[config.mk]
export PLATFORM = asap7
export DESIGN_NAME = en_clk_multi
export DESIGN_NICKNAME = d
export VERILOG_FILES = /design/src/rtl/en_clk_pkg.sv /design/src/rtl/en_div_ch.sv /design/src/rtl/en_clk_multi.sv
export SDC_FILE = /design/constraint.sdc
export NUM_CORES = 1
export LEC_CHECK = 0
export BUFFER_PORTS_ARGS = -buffer_cell BUFx2_ASAP7_75t_R
export CORE_MARGIN = 1.2
export CORE_UTILIZATION = 56
export CORNER = WC
export DETAILED_ROUTE_END_ITERATION = 8
export PLACE_DENSITY = 0.78
export SLEW_MARGIN = 20
export SYNTH_ARGS = -nofsm -noshare
export SYNTH_HDL_FRONTEND = slang
export SYNTH_SLANG_ARGS = --single-unit
[constraint.sdc]
# times in ps, capacitances in fF
create_clock -name clk -period 540 [get_ports clk]
set_clock_uncertainty 10 [all_clocks]
set_input_delay 27 -clock clk [delete_from_list [all_inputs] [get_ports clk]]
set_output_delay 27 -clock clk [all_outputs]
set_load 2 [all_outputs]
[src/rtl/en_clk_pkg.sv]
// Shared helpers for the en_clk_multi enable generator: divider ratio and index widths.
// Pure constants and functions; no logic, no latency, no flow control.
package en_clk_pkg;

  function automatic int unsigned pre_div(input int unsigned clk_hz, input int unsigned base_hz);
    return clk_hz / base_hz;
  endfunction

  // Channel index bus stays at least one bit wide so a single-channel build still has a port.
  function automatic int unsigned ch_idx_w(input int unsigned nch);
    return (nch > 1) ? $clog2(nch) : 1;
  endfunction

  localparam int unsigned PRE_DIV_DEFAULT = pre_div(50_000_000, 100);
  localparam int unsigned CNT_W_MIN       = $clog2(PRE_DIV_DEFAULT);

endpackage

[src/rtl/en_div_ch.sv]
// One channel divider: counts base ticks and emits a one-cycle en every div ticks.
// Registered output, one cycle after the qualifying tick; no backpressure, div==0 parks the channel.
module en_div_ch
  import en_clk_pkg::*;
#(
  parameter int unsigned DIV_W    = 8,
  parameter int unsigned DIV_INIT = 100
) (
  input  logic             clk,
  input  logic             rst,
  input  logic             clr,
  input  logic             tick,
  input  logic             ld,
  input  logic [DIV_W-1:0] ld_div,
  output logic             en,
  output logic [DIV_W-1:0] div
);

  logic [DIV_W-1:0] cnt_q, cnt_d;
  logic [DIV_W-1:0] div_q, div_d;
  logic             en_q, en_d;

  always_comb begin
    cnt_d = cnt_q;
    div_d = div_q;
    en_d  = 1'b0;
    if (clr) begin
      cnt_d = '0;
    end else if (ld) begin
      // A reload restarts the phase and swallows any pulse due on this edge.
      div_d = ld_div;
      cnt_d = '0;
    end else if (tick && (div_q != '0)) begin
      if (cnt_q == div_q - DIV_W'(1)) begin
        cnt_d = '0;
        en_d  = 1'b1;
      end else begin
        cnt_d = cnt_q + DIV_W'(1);
      end
    end
  end

  always_ff @(posedge clk) begin
    if (!rst) begin
      cnt_q <= '0;
      div_q <= DIV_W'(DIV_INIT);
      en_q  <= 1'b0;
    end else begin
      cnt_q <= cnt_d;
      div_q <= div_d;
      en_q  <= en_d;
    end
  end

  assign en  = en_q;
  assign div = div_q;

endmodule

[src/rtl/en_clk_multi.sv]
// Base prescaler plus NCH reloadable channel dividers producing one-cycle enable strobes.
// All outputs registered (one cycle after the terminal count); no backpressure, run=0 freezes.
module en_clk_multi
  import en_clk_pkg::*;
#(
  parameter  int unsigned CLK_HZ   = 50_000_000,
  parameter  int unsigned BASE_HZ  = 100,
  parameter  int unsigned CNT_W    = 26,
  parameter  int unsigned NCH      = 4,
  parameter  int unsigned DIV_W    = 8,
  parameter  int unsigned DIV_INIT = 100,
  localparam int unsigned CH_W     = ch_idx_w(NCH)
) (
  input  logic             clk,
  input  logic             rst,
  input  logic             run,
  input  logic             clr,
  input  logic             load,
  input  logic [CH_W-1:0]  load_ch,
  input  logic [DIV_W-1:0] load_div,
  output logic             load_ack,
  output logic             en_base,
  output logic [NCH-1:0]   en_ch
);

  localparam int unsigned PRE_DIV = pre_div(CLK_HZ, BASE_HZ);

  if (CLK_HZ % BASE_HZ != 0) begin : g_err_ratio
    $error("en_clk_multi: CLK_HZ must be an integer multiple of BASE_HZ");
  end
  if (PRE_DIV < 2) begin : g_err_prediv
    $error("en_clk_multi: CLK_HZ/BASE_HZ must be at least 2");
  end
  if ((64'(PRE_DIV) - 64'd1) >= (64'd1 << CNT_W)) begin : g_err_cntw
    $error("en_clk_multi: CNT_W too narrow for PRE_DIV-1");
  end
  if (64'(DIV_INIT) >= (64'd1 << DIV_W)) begin : g_err_divinit
    $error("en_clk_multi: DIV_INIT does not fit in DIV_W");
  end
  if ((NCH < 1) || (NCH > 16)) begin : g_err_nch
    $error("en_clk_multi: NCH must be in 1..16");
  end

  localparam logic [CNT_W-1:0] PRE_LAST = CNT_W'(PRE_DIV - 1);

  logic [CNT_W-1:0] pre_cnt_q, pre_cnt_d;
  logic             en_base_q, en_base_d;
  logic             load_ack_q, load_ack_d;
  logic             tick;
  logic             load_ok;
  logic [NCH-1:0]   ch_ld;
  logic [DIV_W-1:0] div_unused [NCH];

  always_comb begin
    tick       = run && (pre_cnt_q == PRE_LAST);
    // clr outranks load, and out-of-range channel indices are dropped without an ack.
    load_ok    = load && !clr && (32'(load_ch) < NCH);
    load_ack_d = load_ok;
    pre_cnt_d  = pre_cnt_q;
    en_base_d  = 1'b0;
    if (clr) begin
      pre_cnt_d = '0;
    end else if (tick) begin
      pre_cnt_d = '0;
      en_base_d = 1'b1;
    end else if (run) begin
      pre_cnt_d = pre_cnt_q + CNT_W'(1);
    end
    ch_ld = '0;
    for (int i = 0; i < NCH; i++) begin
      ch_ld[i] = load_ok && (load_ch == CH_W'(i));
    end
  end

  always_ff @(posedge clk) begin
    if (!rst) begin
      pre_cnt_q  <= '0;
      en_base_q  <= 1'b0;
      load_ack_q <= 1'b0;
    end else begin
      pre_cnt_q  <= pre_cnt_d;
      en_base_q  <= en_base_d;
      load_ack_q <= load_ack_d;
    end
  end

  for (genvar i = 0; i < NCH; i++) begin : g_ch
    en_div_ch #(
      .DIV_W   (DIV_W),
      .DIV_INIT(DIV_INIT)
    ) u_ch (
      .clk   (clk),
      .rst   (rst),
      .clr   (clr),
      .tick  (tick),
      .ld    (ch_ld[i]),
      .ld_div(load_div),
      .en    (en_ch[i]),
      .div   (div_unused[i])
    );
  end

  assign en_base  = en_base_q;
  assign load_ack = load_ack_q;

endmodule

[asap7_excerpts/config.mk]
# Excerpt of asap7/config.mk
# The design's config.mk overrides what is set with ?=.
export DONT_USE_CELLS          = *x1p*_ASAP7* *xp*_ASAP7*
export DONT_USE_CELLS          += SDF* ICG*
export MIN_ROUTING_LAYER       ?= M2
export MIN_CLK_ROUTING_LAYER   ?= M4
export MAX_ROUTING_LAYER       ?= M7
[asap7_excerpts/tech.lef]
# Excerpt of asap7/lef/asap7_tech_1x_201209.lef
LAYER M2
  TYPE ROUTING ;
  DIRECTION HORIZONTAL ;
  WIDTH 0.018 ;
  PITCH 0.045 0.036 ;
END M2
LAYER M3
  TYPE ROUTING ;
  DIRECTION VERTICAL ;
  PITCH 0.036 ;
  WIDTH 0.018 ;
END M3
LAYER M4
  TYPE ROUTING ;
  DIRECTION HORIZONTAL ;
  PITCH 0.048 ;
  WIDTH 0.024 ;
END M4
LAYER M5
  TYPE ROUTING ;
  DIRECTION VERTICAL ;
  PITCH 0.048 ;
  WIDTH 0.024 ;
END M5
LAYER M6
  TYPE ROUTING ;
  DIRECTION HORIZONTAL ;
  PITCH 0.064 ;
  WIDTH 0.032 ;
END M6
LAYER M7
  TYPE ROUTING ;
  DIRECTION VERTICAL ;
  PITCH 0.064 ;
  WIDTH 0.032 ;
  TYPE ROUTING ;
  DIRECTION VERTICAL ;
END M7
# Excerpt of asap7/lef/asap7sc7p5t_28_R_1x_220121a.lef
SITE asap7sc7p5t
  CLASS CORE ;
  SIZE 0.054 BY 0.270 ;
END asap7sc7p5t
[asap7_excerpts/setRC.tcl]
# Excerpt of asap7/setRC.tcl
# kohm/um and fF/um, for estimates until the routed wires are extracted.
set_layer_rc -layer M2 -resistance 4.62311E-02 -capacitance 1.84542E-01
set_layer_rc -layer M3 -resistance 3.63251E-02 -capacitance 1.53955E-01
set_layer_rc -layer M4 -resistance 2.03083E-02 -capacitance 1.89434E-01
set_layer_rc -layer M5 -resistance 1.93005E-02 -capacitance 1.71593E-01
set_layer_rc -layer M6 -resistance 1.18619E-02 -capacitance 1.76146E-01
set_layer_rc -layer M7 -resistance 1.25311E-02 -capacitance 1.47030E-01
set_wire_rc -signal -resistance 3.23151E-02 -capacitance 1.73323E-01
set_wire_rc -clock -resistance 5.13971E-02 -capacitance 1.44549E-01
[asap7_excerpts/cells.lib]
/* Parts of the Liberty data used for synthesis and timing (excerpt, values as in the source).
   Cells: for some kinds of gate, the type with the most instances after synthesis of the first run.
   It also covers part of the worst setup path after synthesis of the first run. Delay tables are
   given for some arcs of that path, cut to the rows and columns near its slews and loads. All files
   have the units and conditions of the first. Other cells, attributes and tables are omitted. */
/* asap7/lib/NLDM/asap7sc7p5t_INVBUF_RVT_SS_nldm_220122.lib.gz */
library (asap7sc7p5t_INVBUF_RVT_SS_nldm_211120) {
  delay_model : table_lookup;
  capacitive_load_unit (1,ff);
  leakage_power_unit : "1pW";
  time_unit : "1ps";
  voltage_unit : "1V";
  nom_temperature : 100;
  nom_voltage : 0.63;
  operating_conditions (PVT_0P63V_100C) {
    process : 1;
    temperature : 100;
    voltage : 0.63;
  }
  lu_table_template (delay_template_7x7_x1) {
    variable_1 : input_net_transition;
    variable_2 : total_output_net_capacitance;
  }
  cell (BUFx6f_ASAP7_75t_R) {
    area : 0.1458;
    pin (Y) {
      direction : output;
      function : "A";
      timing () {
        related_pin : "A";
        timing_sense : positive_unate;
        timing_type : combinational;
        cell_fall (delay_template_7x7_x1) {
          index_1 ("5, 10, 20, 40");
          index_2 ("2.88, 5.76, 11.52");
          values ( \
            "23.4347, 26.8166, 32.4494", \
            "25.3251, 28.6431, 34.2268", \
            "28.8082, 32.1925, 37.8381", \
            "35.6888, 39.0962, 44.7122" \
          );
        }
      }
    }
    pin (A) {
      direction : input;
      capacitance : 1.11924;
    }
  }
}
/* asap7/lib/NLDM/asap7sc7p5t_SEQ_RVT_SS_nldm_220123.lib */
library (asap7sc7p5t_SEQ_RVT_SS_nldm_220123) {
  lu_table_template (delay_template_7x7) {
    variable_1 : input_net_transition;
    variable_2 : total_output_net_capacitance;
  }
  cell (DFFHQNx1_ASAP7_75t_R) {
    area : 0.2916;
    leakage_power () {
      value : 3148.24;
    }
    pin (QN) {
      direction : output;
      function : "IQN";
      timing () {
        related_pin : "CLK";
        timing_sense : non_unate;
        timing_type : rising_edge;
        cell_fall (delay_template_7x7) {
          index_1 ("5, 10");
          index_2 ("2.88, 5.76");
          values ( \
            "90.3294, 109.369", \
            "92.1511, 111.196" \
          );
        }
      }
    }
    pin (CLK) {
      direction : input;
      capacitance : 0.446638;
    }
    pin (D) {
      direction : input;
      capacitance : 0.524726;
    }
    ff (IQN,IQNN) {
      clocked_on : "CLK";
      next_state : "!D";
    }
  }
}
/* asap7/lib/NLDM/asap7sc7p5t_SIMPLE_RVT_SS_nldm_211120.lib.gz */
library (asap7sc7p5t_SIMPLE_RVT_SS_nldm_211120) {
  lu_table_template (delay_template_7x7_x1) {
    variable_1 : input_net_transition;
    variable_2 : total_output_net_capacitance;
  }
  cell (AND3x1_ASAP7_75t_R) {
    area : 0.08748;
    leakage_power () {
      value : 1507.8;
    }
    pin (Y) {
      direction : output;
      function : "(A * B * C)";
    }
    pin (A) {
      direction : input;
      capacitance : 0.548668;
    }
    pin (B) {
      direction : input;
      capacitance : 0.511133;
    }
    pin (C) {
      direction : input;
      capacitance : 0.510343;
    }
  }
  cell (AND4x2_ASAP7_75t_R) {
    area : 0.11664;
    pin (Y) {
      direction : output;
      function : "(A * B * C * D)";
      timing () {
        related_pin : "B";
        timing_sense : positive_unate;
        timing_type : combinational;
        cell_rise (delay_template_7x7_x1) {
          index_1 ("20, 40");
          index_2 ("1.44, 2.88");
          values ( \
            "53.5712, 60.9657", \
            "58.2064, 65.751" \
          );
        }
      }
    }
    pin (A) {
      direction : input;
      capacitance : 0.551918;
    }
    pin (B) {
      direction : input;
      capacitance : 0.510145;
    }
    pin (C) {
      direction : input;
      capacitance : 0.506516;
    }
    pin (D) {
      direction : input;
      capacitance : 0.524189;
    }
  }
  cell (NAND2x1_ASAP7_75t_R) {
    area : 0.08748;
    leakage_power () {
      value : 1019.9;
    }
    pin (Y) {
      direction : output;
      function : "(!A) + (!B)";
      timing () {
        related_pin : "B";
        timing_sense : negative_unate;
        timing_type : combinational;
        cell_rise (delay_template_7x7_x1) {
          index_1 ("20, 40");
          index_2 ("0.72, 1.44");
          values ( \
            "17.548, 22.3197", \
            "23.1055, 29.3877" \
          );
        }
      }
    }
    pin (A) {
      direction : input;
      capacitance : 0.924899;
    }
    pin (B) {
      direction : input;
      capacitance : 0.924444;
    }
  }
  cell (OR3x1_ASAP7_75t_R) {
    area : 0.08748;
    leakage_power () {
      value : 1201.74;
    }
    pin (Y) {
      direction : output;
      function : "(A) + (B) + (C)";
    }
    pin (A) {
      direction : input;
      capacitance : 0.549179;
    }
    pin (B) {
      direction : input;
      capacitance : 0.510903;
    }
    pin (C) {
      direction : input;
      capacitance : 0.511424;
    }
  }
  cell (OR5x1_ASAP7_75t_R) {
    area : 0.11664;
    pin (Y) {
      direction : output;
      function : "(A) + (B) + (C) + (D) + (E)";
      timing () {
        related_pin : "C";
        timing_sense : positive_unate;
        timing_type : combinational;
        cell_fall (delay_template_7x7_x1) {
          index_1 ("10, 20");
          index_2 ("0.72, 1.44");
          values ( \
            "68.2751, 75.3588", \
            "70.1291, 77.1945" \
          );
        }
      }
    }
    pin (A) {
      direction : input;
      capacitance : 0.483058;
    }
    pin (B) {
      direction : input;
      capacitance : 0.434739;
    }
    pin (C) {
      direction : input;
      capacitance : 0.433194;
    }
    pin (D) {
      direction : input;
      capacitance : 0.434474;
    }
    pin (E) {
      direction : input;
      capacitance : 0.47167;
    }
  }
}
# Use of the excerpt's cells after synthesis of the first run
# lib_cell n total_area_um2
set synth_cell_usage {}
lappend synth_cell_usage {DFFHQNx1 96 27.994}
lappend synth_cell_usage {AND3x1 52 4.549}
lappend synth_cell_usage {NAND2x1 52 4.549}
lappend synth_cell_usage {OR3x1 47 4.112}
lappend synth_cell_usage {OR5x1 7 0.816}
lappend synth_cell_usage {BUFx6f 2 0.292}
lappend synth_cell_usage {AND4x2 2 0.233}
lappend synth_cell_usage {{types not in the excerpt (19)} 307 31.916}
lappend synth_cell_usage {{all cells} 565 74.460}

# Worst setup path after synthesis of the first run, arc by arc
# Ideal clock, no wire load.
dict set report synth_launch {
  path_kind {flip-flop to flip-flop}
  launch_clk_at_ps 0.0
}
# lib_cell arc edges input_transition_ps fanout load_cap_fF arc_delay_ps
set synth_path_arcs {}
lappend synth_path_arcs {DFFHQNx1 {CLK to QN} {rise to fall} 0.0 5 3.51 92.7}
lappend synth_path_arcs {OR3x1 {A to Y} {fall to fall} 60.8 4 2.57 66.5}
lappend synth_path_arcs {OR3x1 {C to Y} {fall to fall} 37.7 4 2.09 59.1}
lappend synth_path_arcs {OR4x1 {D to Y} {fall to fall} 32.9 2 1.62 69.4}
lappend synth_path_arcs {BUFx6f {A to Y} {fall to fall} 31.9 10 5.69 36.2}
lappend synth_path_arcs {BUFx6f {A to Y} {fall to fall} 17.3 10 5.93 31.4}
lappend synth_path_arcs {OR5x1 {C to Y} {fall to fall} 17.3 2 1.43 76.6}
lappend synth_path_arcs {NAND2x1 {B to Y} {fall to rise} 34.4 1 0.51 19.8}
lappend synth_path_arcs {AND4x2 {B to Y} {rise to rise} 27.4 1 0.52 50.6}
dict set report synth_path_end {
  arrival_ps 502.3
  t_required_ps 500.1
  slack_ps -2.2
}

==> results of run 1 <==
[metrics by stage]
| stage | power (uW) | instances | setup slack [ps] | util | hold slack, ps |
|---|---|---|---|---|---|
| 2_1_floorplan | 192.5 | 565 | 0.9764 | - | 21.94 |
| 3_3_place_gp | 195.8 | 657 | 30.24 | 0.5961 | 52.74 |
| 3_5_place_dp | 196.0 | 657 | 25.64 | 0.5961 | 54.28 |
| 4_1_cts | 292.9 | 692 | 18.62 | 0.6216 | 0.1589 |
| 5_1_grt | 299.2 | 693 | 4.899 | 0.6222 | 0.9327 |
| 6_report | 292.2 | 693 | 18.07 | 0.6222 | 6.147 |
[worst max-delay path: cells and delay by family, from the launching register on]
| family | cells | cell delay, ps |
|---|---|---|
| buf+inv | 1 | 44 |
| flops | 1 | 91 |
| simple gates | 6 | 349 |
[how the worst max path moves through the flow]
stage                        startpoint                    end  slack [ps]  cells after the start
final                      pre_cnt_q[4]        g_ch[1].u_ch.en          18                      7
after global routing       pre_cnt_q[4]        g_ch[1].u_ch.en           5                      7
after CTS                  pre_cnt_q[4]        g_ch[1].u_ch.en          19                      7
after detailed placement   pre_cnt_q[4]        g_ch[1].u_ch.en          26                      7
after global placement     pre_cnt_q[4]        g_ch[1].u_ch.en          30                      7
after floorplan           pre_cnt_q[15]  g_ch[1].u_ch.cnt_q[6]           1                      8
[layout make-up]
cell class | instances | area [sq um] | area share
multi-input combinational | 395 | 41.76 | 0.5170
tap | 84 | 2.449 | 0.03032
sequential | 96 | 27.99 | 0.3466
clock inverter | 4 | 0.2916 | 0.003610
timing repair buffer | 73 | 5.409 | 0.06697
clock buffer | 11 | 1.560 | 0.01931
inverter | 30 | 1.312 | 0.01625
[cells in the mapped netlist (all sizes together) (20+ instances only)]
cell type / instances / area [sq um]
DFFHQN: 96 / 27.99
NAND2: 52 / 4.549
AND2: 20 / 1.750
INV: 30 / 1.312
OR3: 47 / 4.112
XNOR2: 35 / 5.613
OA211: 22 / 2.566
AND4: 26 / 2.683
NOR2: 24 / 2.100
XOR2: 26 / 4.170
OR4: 31 / 3.164
AND3: 52 / 4.549
BUF: 44 / 3.397
[flip-flops by register name, summed over array words and instances, names as in the netlist]
register,cells
load_ack,1
g_ch.u_ch.div,32
g_ch.u_ch.en,4
en_base,1
g_ch.u_ch.cnt_q,32
pre_cnt_q,26
[power groups by stage]
| stage | Clock, uW | Sequential [uW] | Combinational [uW] |
|---|---|---|---|
| global placement | 0 | 176 | 19.6 |
| CTS | 102 | 169 | 21.8 |
| floorplan | 0 | 176 | 16.1 |
| detailed placement | 0 | 176 | 19.8 |
| global route | 107 | 169 | 23.0 |
| finish | 101 | 169 | 21.9 |
[per-layer routing]
metal  vias to the layer above  routed length (um)  global-route usage
M7                           -                   0                   0
M6                           0                   0                   0
M5                           0                  21             0.02393
M4                          18                  78             0.01553
M3                         186                 619              0.1607
M2                        2663                 482              0.1739
M1                        2036                   -                   -
[cell families after synthesis]
family                 after synthesis
XOR/XNOR                            61
AO/OA/AOI/OAI                       61
buffers and inverters               74
flip-flops                          96
AND/OR/NAND/NOR                    273
==> metrics.txt, run 1 <==
slowest CP cell=OR4x1; global-route wire length before repair=2000 um; CP dominant cell by count=OR4x1; setup bufs post-CTS=0; vias in the first global route=4579; simple-gate share of the synthesized area=0.3376; GPL Wtd Cong=0.5615; Final HPWL DP=852.7 um; wire per inst=1.734 um; # fillers=658; hold endpoint=g_ch[1].u_ch.div[2]; net switching share of the total power=0.2294; die area=194.1 sq um; Compound-Gate Fraction of Synth Area=0.09183; I/O Buffers=20; #FFs+latches synth=96; critical path arrival=587 ps; Reg-to-Reg End=g_ch[1].u_ch.en; r2r setup slk=18 ps; drt initial violations=107; total gr overflow=0; HP Start=load_div[2]; die height=13.93 um; residual DRC count=0; Final Slew Violations=0; root buf cell=BUFx4; RSZ-0062 raised after global routing=no; Layout Cell Area excl Fill=80.77 sq um; Syn Inst Count=565; die width=13.93 um; worst hold path depth=5; crit path kind=register to register; worst-skew pair later-pin latency=97 ps; post-route setup TNS=0 ps; worst-path cell chain=OR4x1 > OR2x2 > OR4x1 > BUFx6f > OR3x1 > OR4x1 > NOR2x1; layout cell share with drive strength beyond 1=0.3350; Total GRT Usage=0.07729; Worst Path Max Fanout=21; Rows=42; # setup viols final=0; slowest stage delay, CP=96 ps; f_max=1916 MHz; TritonRoute pass-1 iters=4; largest family of logic cells by synthesized area=simple AND/OR/NAND/NOR gates; htree depth=3; switching power=67.03 uW; Worst setup EP type=register; hold buffer count at cts=20; Top FF cell, synth=DFFHQNx1; measured slew at the worst slew-check pin=220.0 ps; Max-Cap Viols=0; Initial Utilization=0.5736; CP required=605 ps; VDD IR max=1743 uV; CTS Sinks=96; asr flop ratio synth=0; most common cell after layout, fill and taps aside=DFFHQNx1; Net Count, Synth=580; FF-to-FF Start=pre_cnt_q[4]; Cell Area, Synth=74.46 sq um; Post-DRT Antenna Nets=0; P_int=224.1 uW; sequential element share of the synthesized area=0.3760; area delta synth->final=8.479%; Comb power frac=0.075; CTS buffer count=9; Clock power frac=0.347; Hold Vio Cnt, Final=0; nets=620; reg2reg path depth=7; post-synthesis average cell area=0.1318 sq um; most frequent cells in the layout=96 x DFFHQNx1, 71 x BUFx2, 52 x NAND2x1, 52 x AND3x1, 47 x OR3x1; Ant. Diodes=0; Ports=21; post-synthesis adder-cell area fraction=0; core region area=129.8 sq um; synth unique cells=26; outcome=completed; final wirelength=1202 um; Critical Path Source Type=register; Hold Crit Class=input pin to register; Final Critical Period=521.9 ps; part of the cycle the worst path needs=0.9665; DP Area=77.39 sq um; fraction of synthesized cell area in xor and xnor cells=0.1314; synth warn=1; Leak=1.071 uW; PostCTS Resize Cnt=0; Worst-path clk slew=44 ps; via count=4903; largest net degree at the start of global routing=34; Slew HR=0.3124; CTS tree=built; maximum buffer depth of the clock tree=2; Reg power frac=0.578; Power Density=3618 nW/um^2; DR vias/cell=7.075
(Power assumes the default switching activity.)
==> run 2: changes to the inputs <==
--- a/config.mk
+++ b/config.mk
@@ -7,10 +7,11 @@
 export LEC_CHECK = 0
 export BUFFER_PORTS_ARGS = -buffer_cell BUFx2_ASAP7_75t_R
 export CORE_MARGIN = 1.2
-export CORE_UTILIZATION = 56
+export CORE_UTILIZATION = 57
 export CORNER = WC
+export CTS_BUF_LIST = BUFx8_ASAP7_75t_R
 export DETAILED_ROUTE_END_ITERATION = 8
-export PLACE_DENSITY = 0.78
+export PLACE_DENSITY = 0.79
 export SLEW_MARGIN = 20
 export SYNTH_ARGS = -nofsm -noshare
 export SYNTH_HDL_FRONTEND = slang
==> run 2 against run 1 <==
  * Clock-buffer cell count decreased by 1
  * Via count shrank 0.29%
  * Non-clock buffer count shrank 13
  * Highest routed layer unchanged
  * Critical endpoint is now g_ch[0].u_ch.en
  * Power grew 2.8%
  * Maximum frequency shrank 0.73%
  * Routed wire length up 2.9%
  * Worst setup slack worse by 3.9 ps
  * Hold slack lost 5.0 ps
==> metrics.txt, run 2 (same netlist as run 1, synthesis figures left out) <==
M2 WL=479 um; part of the cycle the worst path needs=0.9737; Leak=1.067 uW; GPL Wtd Cong=0.5489; Ant. Diodes=0; Power Density=3747 nW/um^2; Hold Vio Cnt, Final=0; # setup viols final=0; drt initial violations=51; outcome=completed; Max-Cap Viols=0; most frequent cells in the layout=96 x DFFHQNx1, 58 x BUFx2, 52 x NAND2x1, 52 x AND3x1, 47 x OR3x1; Ports=21; FF-to-FF Start=pre_cnt_q[1]; area delta synth->final=7.676%; Worst Path Max Fanout=15; dpl cells=654; P_int=230.5 uW; TritonRoute pass-1 iters=3; I/O Buffers=20; nets=607; htree depth=3; Final Slew Violations=0; Final HPWL DP=894.5 um; layout cell share with drive strength beyond 1=0.3233; Total GRT Usage=0.08086; Initial Utilization=0.5931; Worst-path clk slew=29 ps; critical path arrival=573 ps; via count=4889; post-route setup TNS=0 ps; CTS buffer count=9; Post-Layout Cell Count=679; total gr overflow=0; vias in the first global route=4713; CTS tree=built; DR vias/cell=7.200; Reg-to-Reg End=g_ch[0].u_ch.en; Worst setup EP type=register; # fillers=631; root buf cell=BUFx8; die area=191.2 sq um; Slew HR=0.3426; core region area=125.5 sq um; net switching share of the total power=0.2293; RSZ-0062 raised after global routing=no; f_max=1902 MHz; Final Critical Period=525.8 ps; r2r setup slk=14 ps; maximum buffer depth of the clock tree=2; CP required=588 ps; pre-CTS setup slack=14.34 ps; die height=13.83 um; crit path kind=register to register; die width=13.83 um; Reg power frac=0.567; largest net degree at the start of global routing=34; Rows=41; residual DRC count=0; CTS Sinks=96; most common cell after layout, fill and taps aside=DFFHQNx1; wire per inst=1.822 um; switching power=68.88 uW; Comb power frac=0.069; Hold Crit Class=input pin to register; Post-DRT Antenna Nets=0; setup ws final=14.20 ps; VDD IR max=1403 uV; measured slew at the worst slew-check pin=210.4 ps; DR WL M4=81 um; final wirelength=1237 um; worst-skew pair later-pin latency=80 ps; reg2reg path depth=7; Critical Path Source Type=register; utilization after layout=0.6387; global-route wire length before repair=2071 um; CP startpoint=pre_cnt_q[1]; Clock power frac=0.364; crit path capture=g_ch[0].u_ch.en; M3 WL=656 um
## run 2: cell count changes in the layout (fill, tap and decap cells not counted), sizes merged
cell,previous run,this run
BUF,84,70
INV,34,36
## run 2: what timing repair did
item                       4_1_cts  5_1_grt
resized for setup                0        2
hold buffers                     8        1
setup endpoints to repair        0        4
setup buffers                    0        0
hold endpoints to repair        21        1
## run 2: through the flow
stage | area, sq um | hold slack, ps | total power, uW
2_1_floorplan | 74.46 | 21.94 | 192.5
3_3_place_gp | 77.32 | 52.85 | 195.8
3_5_place_dp | 77.32 | 53.37 | 196.1
4_1_cts | 80.07 | 1.104 | 301.3
5_1_grt | 80.18 | 0.7080 | 307.6
6_report | 80.18 | 1.161 | 300.4
## run 2: per-layer routing
layer / up-vias / part of all wire / track usage
M1: 2011 / - / -
M2: 2664 / 0.39 / 0.1754
M3: 194 / 0.53 / 0.1740
M4: 20 / 0.065 / 0.02134
M5: 0 / 0.015 / 0.02058
M6: 0 / 0 / 0
M7: - / 0 / 0
## run 2: power groups by stage
stage / Sequential, uW / Combinational [uW] / Clock, uW
3_5_place_dp: 176 / 19.8 / 0
2_1_floorplan: 176 / 16.1 / 0
6_report: 170 / 20.8 / 109
3_3_place_gp: 176 / 19.5 / 0
5_1_grt: 170 / 21.8 / 115
4_1_cts: 170 / 20.6 / 110
## run 2: layout make-up
cell class                 count  area (sq um)  share of cell area
multi-input combinational    395         41.79              0.5212
sequential                    96         27.99              0.3492
timing repair buffer          60         4.520             0.05637
clock buffer                  10         1.750             0.02182
inverter                      30         1.312             0.01637
clock inverter                 6        0.4228            0.005274
tap                           82         2.391             0.02982
## run 2: worst min-delay path by stage
stage                     start                  end  depth (start not counted)  slack, ps
floorplan                  load             load_ack                          1         22
global placement           load             load_ack                          2         53
detailed placement         load             load_ack                          2         53
CTS                 load_div[5]  g_ch[2].u_ch.div[5]                          4          1
global route        load_div[5]  g_ch[1].u_ch.div[5]                          4        0.7
finish              load_div[5]  g_ch[2].u_ch.div[5]                          4          1
## run 2: worst max-delay path, stage by stage (launching register included)
cell and delay, ps:
DFFHQNx1 95, OR4x1 73, OR2x2 44, OR4x1 73, BUFx6f 42, OR3x1 46
OR4x2 95, NOR2x1 23
==> run 3: changes to the inputs <==
--- a/config.mk
+++ b/config.mk
@@ -5,13 +5,14 @@
 export SDC_FILE = /design/constraint.sdc
 export NUM_CORES = 1
 export LEC_CHECK = 0
+export ABC_CLOCK_PERIOD_IN_PS = 540
 export BUFFER_PORTS_ARGS = -buffer_cell BUFx2_ASAP7_75t_R
 export CORE_MARGIN = 1.2
 export CORE_UTILIZATION = 57
 export CORNER = WC
 export CTS_BUF_LIST = BUFx8_ASAP7_75t_R
 export DETAILED_ROUTE_END_ITERATION = 8
-export PLACE_DENSITY = 0.79
+export PLACE_DENSITY = 0.81
 export SLEW_MARGIN = 20
 export SYNTH_ARGS = -nofsm -noshare
 export SYNTH_HDL_FRONTEND = slang
==> run 3 against run 2 <==
  * Via count decreased by 0.70%
  * Non-clock buffer count up 1
  * Clock-buffer cell count shrank 1
  * Sequential share of layout area up 0.064 points
  * Die area unchanged
  * Sequential power about the same
  * Combinational power about the same
  * Global-route usage fell by 0.29 points
  * Critical path type unchanged
  * Highest routed layer unchanged
==> metrics.txt, run 3 (same netlist as run 1, synthesis figures left out) <==
outcome=completed; largest net degree at the start of global routing=34; f_max=1900 MHz; final wirelength=1199 um; Hold Crit Class=input pin to register; Clock power frac=0.345; Comb power frac=0.072; I/O Buffers=20; Worst Path Max Fanout=18; vias in the first global route=4572; wire per inst=1.763 um; Final Critical Period=526.4 ps; layout cell share with drive strength beyond 1=0.3177; CTS tree=built; htree depth=3; pre-CTS setup slack=14.13 ps; net switching share of the total power=0.2259; global-route wire length before repair=2001 um; post-route setup TNS=0 ps; setup ws final=13.64 ps; maximum buffer depth of the clock tree=2; root buf cell=BUFx8; Final HPWL DP=861.7 um; # fillers=620; Ant. Diodes=0; Reg power frac=0.583; GPL Wtd Cong=0.5350; die width=13.83 um; slowest stage delay, CP=96 ps; Worst setup EP type=register; most common cell after layout, fill and taps aside=DFFHQNx1; CP dominant cell by count=OR4x1; # setup viols final=0; VDD IR max=1666 uV; Max-Cap Viols=0; P_int=225.2 uW; core region area=125.5 sq um; DR vias/cell=7.140; slowest CP cell=OR4x1; TritonRoute pass-1 iters=3; die height=13.83 um; RSZ-0062 raised after global routing=no; CTS Sinks=96; nets=608; CTS buffer count=9; register area=27.99 sq um; switching power=66.02 uW; Initial Utilization=0.5931; critical path arrival=589 ps; setup bufs post-CTS=0; area delta synth->final=7.480%; residual DRC count=0; Total GRT Usage=0.07795; most frequent cells in the layout=96 x DFFHQNx1, 59 x BUFx2, 52 x NAND2x1, 52 x AND3x1, 47 x OR3x1; Leak=1.063 uW; part of the cycle the worst path needs=0.9747; Rows=41; measured slew at the worst slew-check pin=212.2 ps; Hold Vio Cnt, Final=0; crit path kind=register to register; Post-DRT Antenna Nets=0; Final Slew Violations=0; Critical path buffers and inverters=1; Worst-path clk slew=26 ps; via count=4855; Worst Hold Margin=3.319 ps; CP delay by family, top=simple AND/OR/NAND/NOR gates; total gr overflow=0; drt initial violations=103; worst-skew pair later-pin latency=78 ps; Power, Total=292.3 uW; Power Density=3653 nW/um^2; die area=191.2 sq um; Multi-input gate area=41.77 sq um; worst-path cell chain=OR4x1 > OR2x2 > OR4x1 > BUFx6f > OR3x1 > OR4x1 > AND4x2; Slew HR=0.3369; CP required=603 ps; Critical Path Source Type=register; Ports=21
==> run 3: changes by cell type in the layout (fill, tap and decap cells not counted) <==
cell,before,now
INVx2,0,1
OR4x2,2,1
BUFx8,10,9
BUFx2,58,59
OR4x1,29,30
INVx3,4,1
INVx1,31,34
==> run 3: what timing repair did <==
item                                    CTS  global route
resized for setup                         0             1
endpoints found under the setup margin    0             2
hold buffers                              9             0
hold endpoints to repair                 23             0
==> run 3: stage by stage <==
| stage | utilization | cell area (sq um) | cells |
|---|---|---|---|
| after CTS | 0.6374 | 80.02 | 680 |
| after global placement | 0.6165 | 77.39 | 655 |
| after floorplan | - | 74.46 | 565 |
| after detailed placement | 0.6165 | 77.39 | 655 |
| final | 0.6375 | 80.03 | 680 |
| after global routing | 0.6375 | 80.03 | 680 |
==> run 3: final timing paths <==
kind | from | depth (start not counted) | to | slack, ps
hold / removal | load_div[6] | 4 | g_ch[0].u_ch.div[6] | 3
setup reg to reg | pre_cnt_q[4] | 7 | g_ch[0].u_ch.cnt_q[3] | 14
hold reg to reg | pre_cnt_q[19] | 2 | pre_cnt_q[19] | 93
setup / recovery | pre_cnt_q[4] | 7 | g_ch[0].u_ch.cnt_q[3] | 14
==> run 3: layout make-up <==
class	count	share of cell area
inverter	30	0.01640
sequential	96	0.3498
clock inverter	7	0.004919
timing repair buffer	61	0.05739
multi-input combinational	395	0.5220
clock buffer	9	0.01968
tap	82	0.02988
==> run 3: power by group through the flow <==
stage	Combinational, uW	Sequential (uW)	Clock, uW
after floorplan	16.1	176	0
after global placement	19.7	176	0
after detailed placement	20.0	176	0
after CTS	21.0	170	102
after global routing	21.9	170	108
final	21.0	170	101
==> run 3: worst min-delay path, cell delays in order <==
cell     delay (ps)
BUFx2            34
NOR2x1           18
AO21x1           22
NAND2x1          11
==> run 3: layer usage <==
metal	up-vias	GRT usage	wire, um
M5	0	0.02808	28
M4	17	0.01950	77
M1	2013	-	-
M3	179	0.1658	623
M6	0	0	0
M7	-	0	0
M2	2646	0.1651	470
